[config.mk]
export PLATFORM = asap7
export DESIGN_NAME = fir_coeff_loader
export DESIGN_NICKNAME = d
export VERILOG_FILES = /design/src/rtl/fir_pkg.sv /design/src/rtl/coeff_shadow_bank.sv /design/src/rtl/fir_coeff_loader.sv
export SDC_FILE = /design/constraint.sdc
export NUM_CORES = 1
export LEC_CHECK = 0
export BUFFER_PORTS_ARGS = -buffer_cell BUFx2_ASAP7_75t_R
export CORE_MARGIN = 1
export CORE_UTILIZATION = 53
export CORNER = TC
export DETAILED_ROUTE_END_ITERATION = 6
export PLACE_DENSITY = 0.82
export SLEW_MARGIN = 10
export SYNTH_ARGS = -nofsm -noshare
export SYNTH_HDL_FRONTEND = slang
export SYNTH_SLANG_ARGS = --single-unit
[constraint.sdc]
# times in ps, capacitances in fF
create_clock -name clk -period 270 [get_ports clk]
set_input_delay 27 -clock clk [delete_from_list [all_inputs] [get_ports clk]]
set_output_delay 27 -clock clk [all_outputs]
set_load 3 [all_outputs]
[src/rtl/fir_pkg.sv]
// Shared definitions for the FIR coefficient loader: FSM state encoding,
// the default frame header byte and the XOR-reduce checksum helper.
package fir_pkg;

   typedef enum logic [2:0] {
      IDLE   = 3'd0,
      LOAD   = 3'd1,
      CHECK  = 3'd2,
      COMMIT = 3'd3,
      DONE   = 3'd4
   } loader_state_e;

   localparam logic [7:0] DEFAULT_HEADER = 8'hA5;

   // Upper bound on frame size accepted by the checksum helper; unused
   // high bytes are zero-padded and do not disturb the XOR.
   localparam int MAX_COEFF = 64;

   function automatic logic [7:0] xor_reduce(input logic [MAX_COEFF*8-1:0] bytes_i);
      logic [7:0] acc;
      acc = '0;
      for (int i = 0; i < MAX_COEFF; i++) begin
         acc = acc ^ bytes_i[i*8 +: 8];
      end
      return acc;
   endfunction

endpackage

[src/rtl/coeff_shadow_bank.sv]
// Shadow buffer of NUM_COEFF bytes that holds a frame until it is complete.
// Written one byte at a time by index, read back through an index mux.
// With FIR_COEFF_LOADER_CHECKSUM_EN defined the whole buffer is also exposed
// flat so the loader can compute the frame checksum.
module coeff_shadow_bank #(
   parameter  int NUM_COEFF = 4,
   localparam int IDXW      = $clog2(NUM_COEFF)
) (
   input  logic                   clk,
   input  logic                   rst,
   input  logic                   wr_en_i,
   input  logic [IDXW-1:0]        wr_idx_i,
   input  logic [7:0]             wr_data_i,
   input  logic [IDXW-1:0]        rd_idx_i,
`ifdef FIR_COEFF_LOADER_CHECKSUM_EN
   output logic [NUM_COEFF*8-1:0] flat_o,
`endif
   output logic [7:0]             rd_data_o
);

   logic [7:0] shadow_q [NUM_COEFF];

   // Byte storage: cleared on reset, otherwise overwritten only by frame data.
   always_ff @(posedge clk) begin
      if (rst) begin
         for (int i = 0; i < NUM_COEFF; i++) begin
            shadow_q[i] <= '0;
         end
      end else if (wr_en_i && (int'(wr_idx_i) < NUM_COEFF)) begin
         shadow_q[wr_idx_i] <= wr_data_i;
      end
   end

   // Read mux; out-of-range indices (non power-of-two sizes) read as zero.
   always_comb begin
      rd_data_o = '0;
      if (int'(rd_idx_i) < NUM_COEFF) begin
         rd_data_o = shadow_q[rd_idx_i];
      end
   end

`ifdef FIR_COEFF_LOADER_CHECKSUM_EN
   // Flattened view of the buffer for checksum computation.
   always_comb begin
      flat_o = '0;
      for (int i = 0; i < NUM_COEFF; i++) begin
         flat_o[i*8 +: 8] = shadow_q[i];
      end
   end
`endif

endmodule

[src/rtl/fir_coeff_loader.sv]
// Byte-stream coefficient loader feeding the FIR coefficient register bank.
// Hunts for HEADER, buffers NUM_COEFF bytes, then commits them as a burst of
// single-cycle write strobes so the filter only ever sees complete frames.
// Optional feature macro: FIR_COEFF_LOADER_CHECKSUM_EN adds a trailing XOR
// checksum byte (CHECK state) and a sticky err flag; otherwise err is 0.
//
// Handshake: a byte moves on every cycle where in_valid && in_ready; in_ready
// is a register driven purely from the FSM, never from in_valid.
module fir_coeff_loader
   import fir_pkg::*;
#(
   parameter  int         NUM_COEFF = 4,
   parameter  int         SIZE      = 8,
   parameter  logic [7:0] HEADER    = DEFAULT_HEADER,
   localparam int         SELW      = $clog2(NUM_COEFF)
) (
   input  logic            clk,
   input  logic            rst,
   input  logic [7:0]      in_data,
   input  logic            in_valid,
   output logic            in_ready,
   output logic [SIZE-1:0] coeff_out,
   output logic [SELW-1:0] coeff_sel,
   output logic            coeff_we,
   output logic            busy,
   output logic            done,
   output logic            err,
   output loader_state_e   dbg_state
);

   localparam logic [SELW-1:0] LAST = SELW'(NUM_COEFF - 1);

   loader_state_e   state_q;
   logic [SELW-1:0] idx_q;
   logic [SELW-1:0] sel_q;
   logic [SIZE-1:0] out_q;
   logic            we_q;
   logic            in_ready_q;
   logic            busy_q;
   logic            done_q;
   logic [SELW-1:0] rd_idx_d;
   logic [7:0]      rd_data;
   logic            accept;

   assign accept = in_valid && in_ready_q;

   // Commit reads one entry ahead of the registered select; otherwise entry 0.
   always_comb begin
      rd_idx_d = '0;
      if (state_q == COMMIT) begin
         rd_idx_d = sel_q + SELW'(1);
      end
   end

`ifdef FIR_COEFF_LOADER_CHECKSUM_EN
   logic [NUM_COEFF*8-1:0] shadow_flat;
   logic [MAX_COEFF*8-1:0] shadow_padded;
   logic [7:0]             csum;
   logic                   err_q;

   // Zero-extend the buffer to the helper's fixed width.
   always_comb begin
      shadow_padded = '0;
      shadow_padded[NUM_COEFF*8-1:0] = shadow_flat;
   end

   assign csum = xor_reduce(shadow_padded);
   assign err  = err_q;
`else
   assign err = 1'b0;
`endif

   coeff_shadow_bank #(.NUM_COEFF(NUM_COEFF)) u_shadow (
      .clk       (clk),
      .rst       (rst),
      .wr_en_i   (accept && (state_q == LOAD)),
      .wr_idx_i  (idx_q),
      .wr_data_i (in_data),
      .rd_idx_i  (rd_idx_d),
`ifdef FIR_COEFF_LOADER_CHECKSUM_EN
      .flat_o    (shadow_flat),
`endif
      .rd_data_o (rd_data)
   );

   // Loader FSM with all outputs registered alongside the state.
   always_ff @(posedge clk) begin
      if (rst) begin
         state_q    <= IDLE;
         idx_q      <= '0;
         sel_q      <= '0;
         out_q      <= '0;
         we_q       <= 1'b0;
         in_ready_q <= 1'b0;
         busy_q     <= 1'b0;
         done_q     <= 1'b0;
`ifdef FIR_COEFF_LOADER_CHECKSUM_EN
         err_q      <= 1'b0;
`endif
      end else begin
         we_q   <= 1'b0;
         done_q <= 1'b0;
         case (state_q)
            IDLE: begin
               in_ready_q <= 1'b1;
               if (accept && (in_data == HEADER)) begin
                  state_q <= LOAD;
                  idx_q   <= '0;
                  busy_q  <= 1'b1;
`ifdef FIR_COEFF_LOADER_CHECKSUM_EN
                  err_q   <= 1'b0;
`endif
               end
            end
            LOAD: begin
               if (accept) begin
                  idx_q <= idx_q + SELW'(1);
                  if (idx_q == LAST) begin
`ifdef FIR_COEFF_LOADER_CHECKSUM_EN
                     state_q <= CHECK;
`else
                     state_q    <= COMMIT;
                     in_ready_q <= 1'b0;
                     we_q       <= 1'b1;
                     sel_q      <= '0;
                     out_q      <= rd_data[SIZE-1:0];
`endif
                  end
               end
            end
            CHECK: begin
`ifdef FIR_COEFF_LOADER_CHECKSUM_EN
               if (accept) begin
                  if (in_data == csum) begin
                     state_q    <= COMMIT;
                     in_ready_q <= 1'b0;
                     we_q       <= 1'b1;
                     sel_q      <= '0;
                     out_q      <= rd_data[SIZE-1:0];
                  end else begin
                     state_q <= IDLE;
                     busy_q  <= 1'b0;
                     err_q   <= 1'b1;
                  end
               end
`else
               state_q <= IDLE;
               busy_q  <= 1'b0;
`endif
            end
            COMMIT: begin
               if (sel_q == LAST) begin
                  state_q <= DONE;
                  done_q  <= 1'b1;
               end else begin
                  we_q  <= 1'b1;
                  sel_q <= sel_q + SELW'(1);
                  out_q <= rd_data[SIZE-1:0];
               end
            end
            DONE: begin
               state_q    <= IDLE;
               busy_q     <= 1'b0;
               in_ready_q <= 1'b1;
            end
            default: begin
               state_q    <= IDLE;
               busy_q     <= 1'b0;
               in_ready_q <= 1'b1;
            end
         endcase
      end
   end

   assign in_ready  = in_ready_q;
   assign coeff_out = out_q;
   assign coeff_sel = sel_q;
   assign coeff_we  = we_q;
   assign busy      = busy_q;
   assign done      = done_q;
   assign dbg_state = state_q;

endmodule

==> results of run 1 <==
## routing by layer
metal,share of wire,global-route usage
M2,0.40,0.217
M3,0.45,0.154
M4,0.12,0.0260
M5,0.027,0.0244
M6,0,0
M7,0,0
## power groups by stage
stage          Sequential, mW  Clock (mW)  Combinational (mW)
6_report                0.222       0.113              0.0156
4_1_cts                 0.222       0.113              0.0155
3_5_place_dp            0.232           0              0.0133
5_1_grt                 0.222       0.120              0.0163
2_1_floorplan           0.232           0             0.00676
3_3_place_gp            0.232           0              0.0133
## final cells by class
type / instances / share of cell area
clock buffers: 6 / 0.0136
clock inverters: 2 / 0.00418
inverters: 46 / 0.0484
multi-input cells: 176 / 0.442
flip-flops and latches: 51 / 0.355
well taps: 60 / 0.0418
tie cells: 1 / 0.00104
repair buffers: 49 / 0.0940
## repair_timing
action,4_1_cts,5_1_grt
hold endpoints to repair,21,0
setup buffers,0,1
resized for setup,0,1
endpoints found under the setup margin,0,2
hold buffers,9,0
## final timing paths
path | slack [ps] | from | endpoint | cells after the start
worst min register to register | 65 | u_shadow.shadow_q[3][3] | u_shadow.shadow_q[3][3] | 2
worst min-delay path | 5 | in_data[5] | u_shadow.shadow_q[0][5] | 3
worst max-delay path | 7 | dbg_state[1] | coeff_out[4] | 5
worst max register to register | 7 | dbg_state[1] | coeff_out[4] | 5
## sequential cells by signal, summed over array words and instances, names as in the netlist
register / flops
u_shadow.shadow_q: 32
coeff_out: 8
dbg_state: 3
coeff_sel: 2
idx_q: 2
busy: 1
coeff_we: 1
done: 1
in_ready: 1
## cell families (layout without fill, tap and decap cells)
family	count (synthesis)	after routing	share of synthesized area
XOR/XNOR	1	1	0.00431
buffers and inverters	65	103	0.103
flip-flops	51	51	0.399
AO/OA/AOI/OAI	79	79	0.246
other	1	1	0.00117
AND/OR/NAND/NOR	96	96	0.246
## cells in the final DEF (no fill, tap or decap), types with 3 or more instances in the layout
master and n:
BUFx2 41, AO21x1 25, AND4x1 13, OA21x2 5
INVx1 45, AND3x1 18, OR3x1 11, OR5x1 3
NAND2x1 4, NOR2x1 23, AO32x1 23, OA211x2 12
AND2x2 7, OR4x1 9, BUFx6f 3, AOI211x1 9
BUFx3 10, DFFHQNx1 51
## worst reg2reg max path: cells and delay by family, from the launching register on
| family | cells | stage delay (ps) |
|---|---|---|
| flip-flops | 1 | 70 |
| buffers and inverters | 1 | 27 |
| AND/OR/NAND/NOR | 2 | 89 |
| AO/OA/AOI/OAI | 2 | 77 |
## stage by stage
step / instance area (sq um) / total power [mW] / worst slack [ps] / TNS (ps) / std cells
after floorplan: 37.3 / 0.239 / 16.8 / 0 / 293
after global placement: 40.3 / 0.245 / 18.8 / 0 / 373
after detailed placement: 40.3 / 0.245 / 12.2 / 0 / 373
after CTS: 41.7 / 0.350 / 2.12 / 0 / 390
after global routing: 41.9 / 0.358 / -0.410 / -0.410 / 391
final: 41.9 / 0.351 / 7.44 / 0 / 391
==> flow_summary.yaml, run 1 <==
critical_path:
  cp_data_required_time_ps: 330
  path_class: "reg -> reg"
  cpMaxStageDelayCell: "OR5x1"
  path_max_fanout: 9
  cp_slowest_stage_delay_ps: 73
  cp.arrival_ps: 323
  end_kind: "flip-flop"
  cp_top_family: "simple AND/OR/NAND/NOR gates"
  cp-start-kind: "flip-flop"
  crit_chain: "BUFx6f > NAND2x1 > OR5x1 > AO32x1 > OA211x2"
  path_buf_inv: 1
power:
  power.density_mw_per_mm2: 8370
  leakage_nw: 40.6
  combPwrFrac: 0.044
  swShare: 0.243
  p_sw_mw: 0.0852
  seqPwrFrac: 0.632
  p_int_mw: 0.265
  pwr-share-clk: 0.323
  ir_drop_mv: 2.13
logic_synthesis:
  synth_top_flop_cell: "DFFHQNx1"
  yosysTopAreaCellShare: 0.399
  ys_seq_area_frac: 0.399
  synth.avg_cell_area_sq_um: 0.127
  synth.area.top_cells: "DFFHQNx1 (40%), AO32x1 (7.2%), AO21x1 (5.9%), NOR2x1 (5.4%), INVx1 (5.3%)"
  ys_warn_count: 1
  synth_nets: 304
  synth.distinct_cells: 32
  yosysMostFrequentCell: "DFFHQNx1"
  synth_cells: 293
  synth-seq-cells: 51
  ys_async_sr_fraction: 0
  synth_top_area_cell: "DFFHQNx1"
  synth_area_sq_um: 37.3
  synthTopCellsByCount: "DFFHQNx1 (51), INVx1 (45), AO21x1 (25)"
clock_tree:
  clockRootBuffer: "BUFx2"
  cts_tree: "done"
  cts_max_level: 2
  clk_latency_ps: 60
  clock_sinks: 51
  clockBufferDepth: 2
  cts.clk_slew.worst_paths_ps: 49
  cts_buffers: 5
placed_design:
  port_buffers: 27
  hpwl_um: 554
  gp_congestion: 0.607
die:
  die_x_um: 10.4
  rows: 30
  io_pins: 29
  core-area_sq_um: 67.4
  die_y_um: 10.4
  start_util: 0.553
  dieArea_sq_um: 108
routing:
  drc_errors: 0
  detail_route.vias_per_cell: 7.40
  wl_per_cell_um: 1.89
  wl_m4_um: 92
  first_pass_iters: 4
  vias: 2894
  ant_nets: 0
  route.m3.wl_um: 332
  routed_wirelength_um: 738
  wl_m2_um: 293
  drtIter0Drc: 118
sta:
  fin_crit_sh: 0.972
  post-route-min-period_ps: 263
  skew_ps: 6.79
  fmax_ghz: 3.81
  slew_violations: 0
  slew_headroom: 0.729
  tightest_slew_ps: 86.8
  fin_hold_ws_ps: 5.36
  setup_viol: 0
  hold_viol_final: 0
final_layout:
  antennaDiodeCount: 0
  multi_input_area_sq_um: 18.5
  syn_to_final_growth_pct: 12.4
  ff_latch_area_sq_um: 14.9
  drive_above_1_share: 0.272
  fin_util: 0.621
  nFillCells: 367
  layout.nets: 341
outcome:
  status: "finished clean"
global_routing:
  grt_start_max_net_pins: 30
  grt_remaining_overflow: 0
  grt_pass1_wl_um: 1230
  grt_pass1_vias: 2590
  grtUsageTotal: 0.0862
hold_path:
  hold_class: "in -> reg"
run:
  max_cap_viol_count: 0
(Power assumes the default switching activity.)
==> run 2: changes to the inputs <==
- CTS_CLUSTER_DIAMETER: default -> 8
- PLACE_DENSITY: 0.82 -> 0.81
==> flow_summary.yaml, run 2 (synthesized netlist as in run 1, its figures left out) <==
sta:
  skew_ps: 5.30
  post-route-min-period_ps: 259
  fin_crit_sh: 0.957
  setup_viol: 0
  tightest_slew_ps: 86.0
  slew_violations: 0
  fmax_ghz: 3.87
  hold_viol_final: 0
  slew_headroom: 0.731
  rsz0062_at_grt: "false"
  tns_ps: 0
power:
  power.density_mw_per_mm2: 8350
  pwr-share-clk: 0.320
  ir_drop_mv: 2.54
  combPwrFrac: 0.046
  p_sw_mw: 0.0833
  leakage_nw: 40.3
  seqPwrFrac: 0.634
  swShare: 0.239
  p_int_mw: 0.266
global_routing:
  grt_remaining_overflow: 0
  grt_pass1_vias: 2455
  m4_usage: 0.0227
  grt-busiest-layer: "M2"
  grtUsageTotal: 0.0816
  grt_util_m2: 0.188
  grt_pass1_wl_um: 1150
  grt_start_max_net_pins: 30
  grt_use_m3: 0.163
clock_tree:
  clockRootBuffer: "BUFx2"
  cts_max_level: 2
  clock_sinks: 51
  postCtsSetupRepairBufs: 0
  clockBufferDepth: 2
  cts_tree: "done"
  cts_buffers: 5
  clk_latency_ps: 58
  cts.clk_slew.worst_paths_ps: 46
final_layout:
  largest_register_ffs: 32
  drive_above_1_share: 0.275
  layout.nets: 341
  layout_common_cells: "DFFHQNx1 (50), INVx1 (45), BUFx2 (41)"
  nFillCells: 378
  fin_cells: 391
  fin_util: 0.621
  syn_to_final_growth_pct: 12.3
  final_common_cell: "DFFHQNx1"
  regMostFlops: "u_shadow.shadow_q"
  antennaDiodeCount: 0
die:
  io_pins: 29
  rows: 30
  start_util: 0.553
  dieArea_sq_um: 108
  core-area_sq_um: 67.4
  die_x_um: 10.4
  die_y_um: 10.4
routing:
  first_pass_iters: 4
  routed_wirelength_um: 714
  drc_errors: 0
  wl_per_cell_um: 1.83
  ant_nets: 0
  drtIter0Drc: 56
  vias: 2807
  detail_route.vias_per_cell: 7.18
critical_path:
  path_max_fanout: 29
  path_class: "reg -> reg"
  cp_slowest_stage_delay_ps: 80
  cpMaxStageDelayCell: "DFFHQNx1"
  cp_data_required_time_ps: 317
  end_kind: "flip-flop"
  cp-start-kind: "flip-flop"
  cp.arrival_ps: 305
  crit_chain: "AND2x2 > AND5x1 > BUFx6f > AND4x1 > AO21x1"
  crit_start: "dbg_state[2]"
  regToRegStartpoint: "dbg_state[2]"
placed_design:
  port_buffers: 27
  hpwl_um: 534
  gp_congestion: 0.582
  dp.cells: 374
outcome:
  status: "finished clean"
hold_path:
  hp-start: "in_data[2]"
  hold_class: "in -> reg"
run:
  max_cap_viol_count: 0
-- run 2: changes by cell type in the layout (fill, tap and decap cells not counted) --
cell	previous run	this run
DFFHQNx2	0	1
BUFx6f	3	2
BUFx3	10	11
DFFHQNx1	51	50
-- run 2: metal layers --
layer	vias up	routed length, um	share of wire
M3	200	348	0.49
M5	0	19	0.027
M2	1465	275	0.39
M4	18	70	0.098
M1	1124	-	-
M7	-	0	0
M6	0	0	0
-- run 2: path summary, 6_finish.rpt --
kind         slack [ps]                       to  cells after the start
max reg2reg          11  u_shadow.shadow_q[2][7]                      5
min                   7  u_shadow.shadow_q[0][2]                      3
min reg2reg          63  u_shadow.shadow_q[3][1]                      2
max                  11  u_shadow.shadow_q[2][7]                      5
-- run 2: layout make-up --
type                       instances  area (sq um)  area share
clock inverter                     2         0.175     0.00418
clock buffer                       6         0.569      0.0136
timing repair buffer              49          3.88      0.0927
sequential                        51          14.9       0.356
multi-input combinational        176          18.5       0.442
tie                                1        0.0437     0.00105
tap                               60          1.75      0.0418
inverter                          46          2.03      0.0485
-- run 2: through the flow --
stage	hold WS, ps	setup WS [ps]	cell area (sq um)	power (mW)
final	7.34	11.5	41.8	0.349
after detailed placement	61.4	12.2	40.4	0.246
after global placement	60.7	15.0	40.4	0.246
after CTS	5.96	9.10	41.8	0.351
after floorplan	37.4	16.8	37.3	0.239
after global routing	3.91	5.82	41.8	0.357
-- run 2: power by group through the flow --
stage	combinational, mW	sequential [mW]	clock, mW
after CTS	0.0161	0.221	0.113
after global routing	0.0168	0.221	0.119
after detailed placement	0.0139	0.232	0
final	0.0161	0.221	0.112
after floorplan	0.00676	0.232	0
after global placement	0.0138	0.232	0
-- run 2: repair_timing --
| item | CTS | global route |
|---|---|---|
| resized for setup | 0 | 1 |
| hold endpoints to repair | 25 | 0 |
| endpoints found under the setup margin | 0 | 1 |
| hold buffers | 9 | 0 |
-- run 2: critical path, delay by kind of cell (launching register included) --
kind	cells	cell delay, ps
DFF	1	80
and+or+nand+nor	3	116
AOI/OAI and AO/OA	1	17
buffers and inverters	1	30
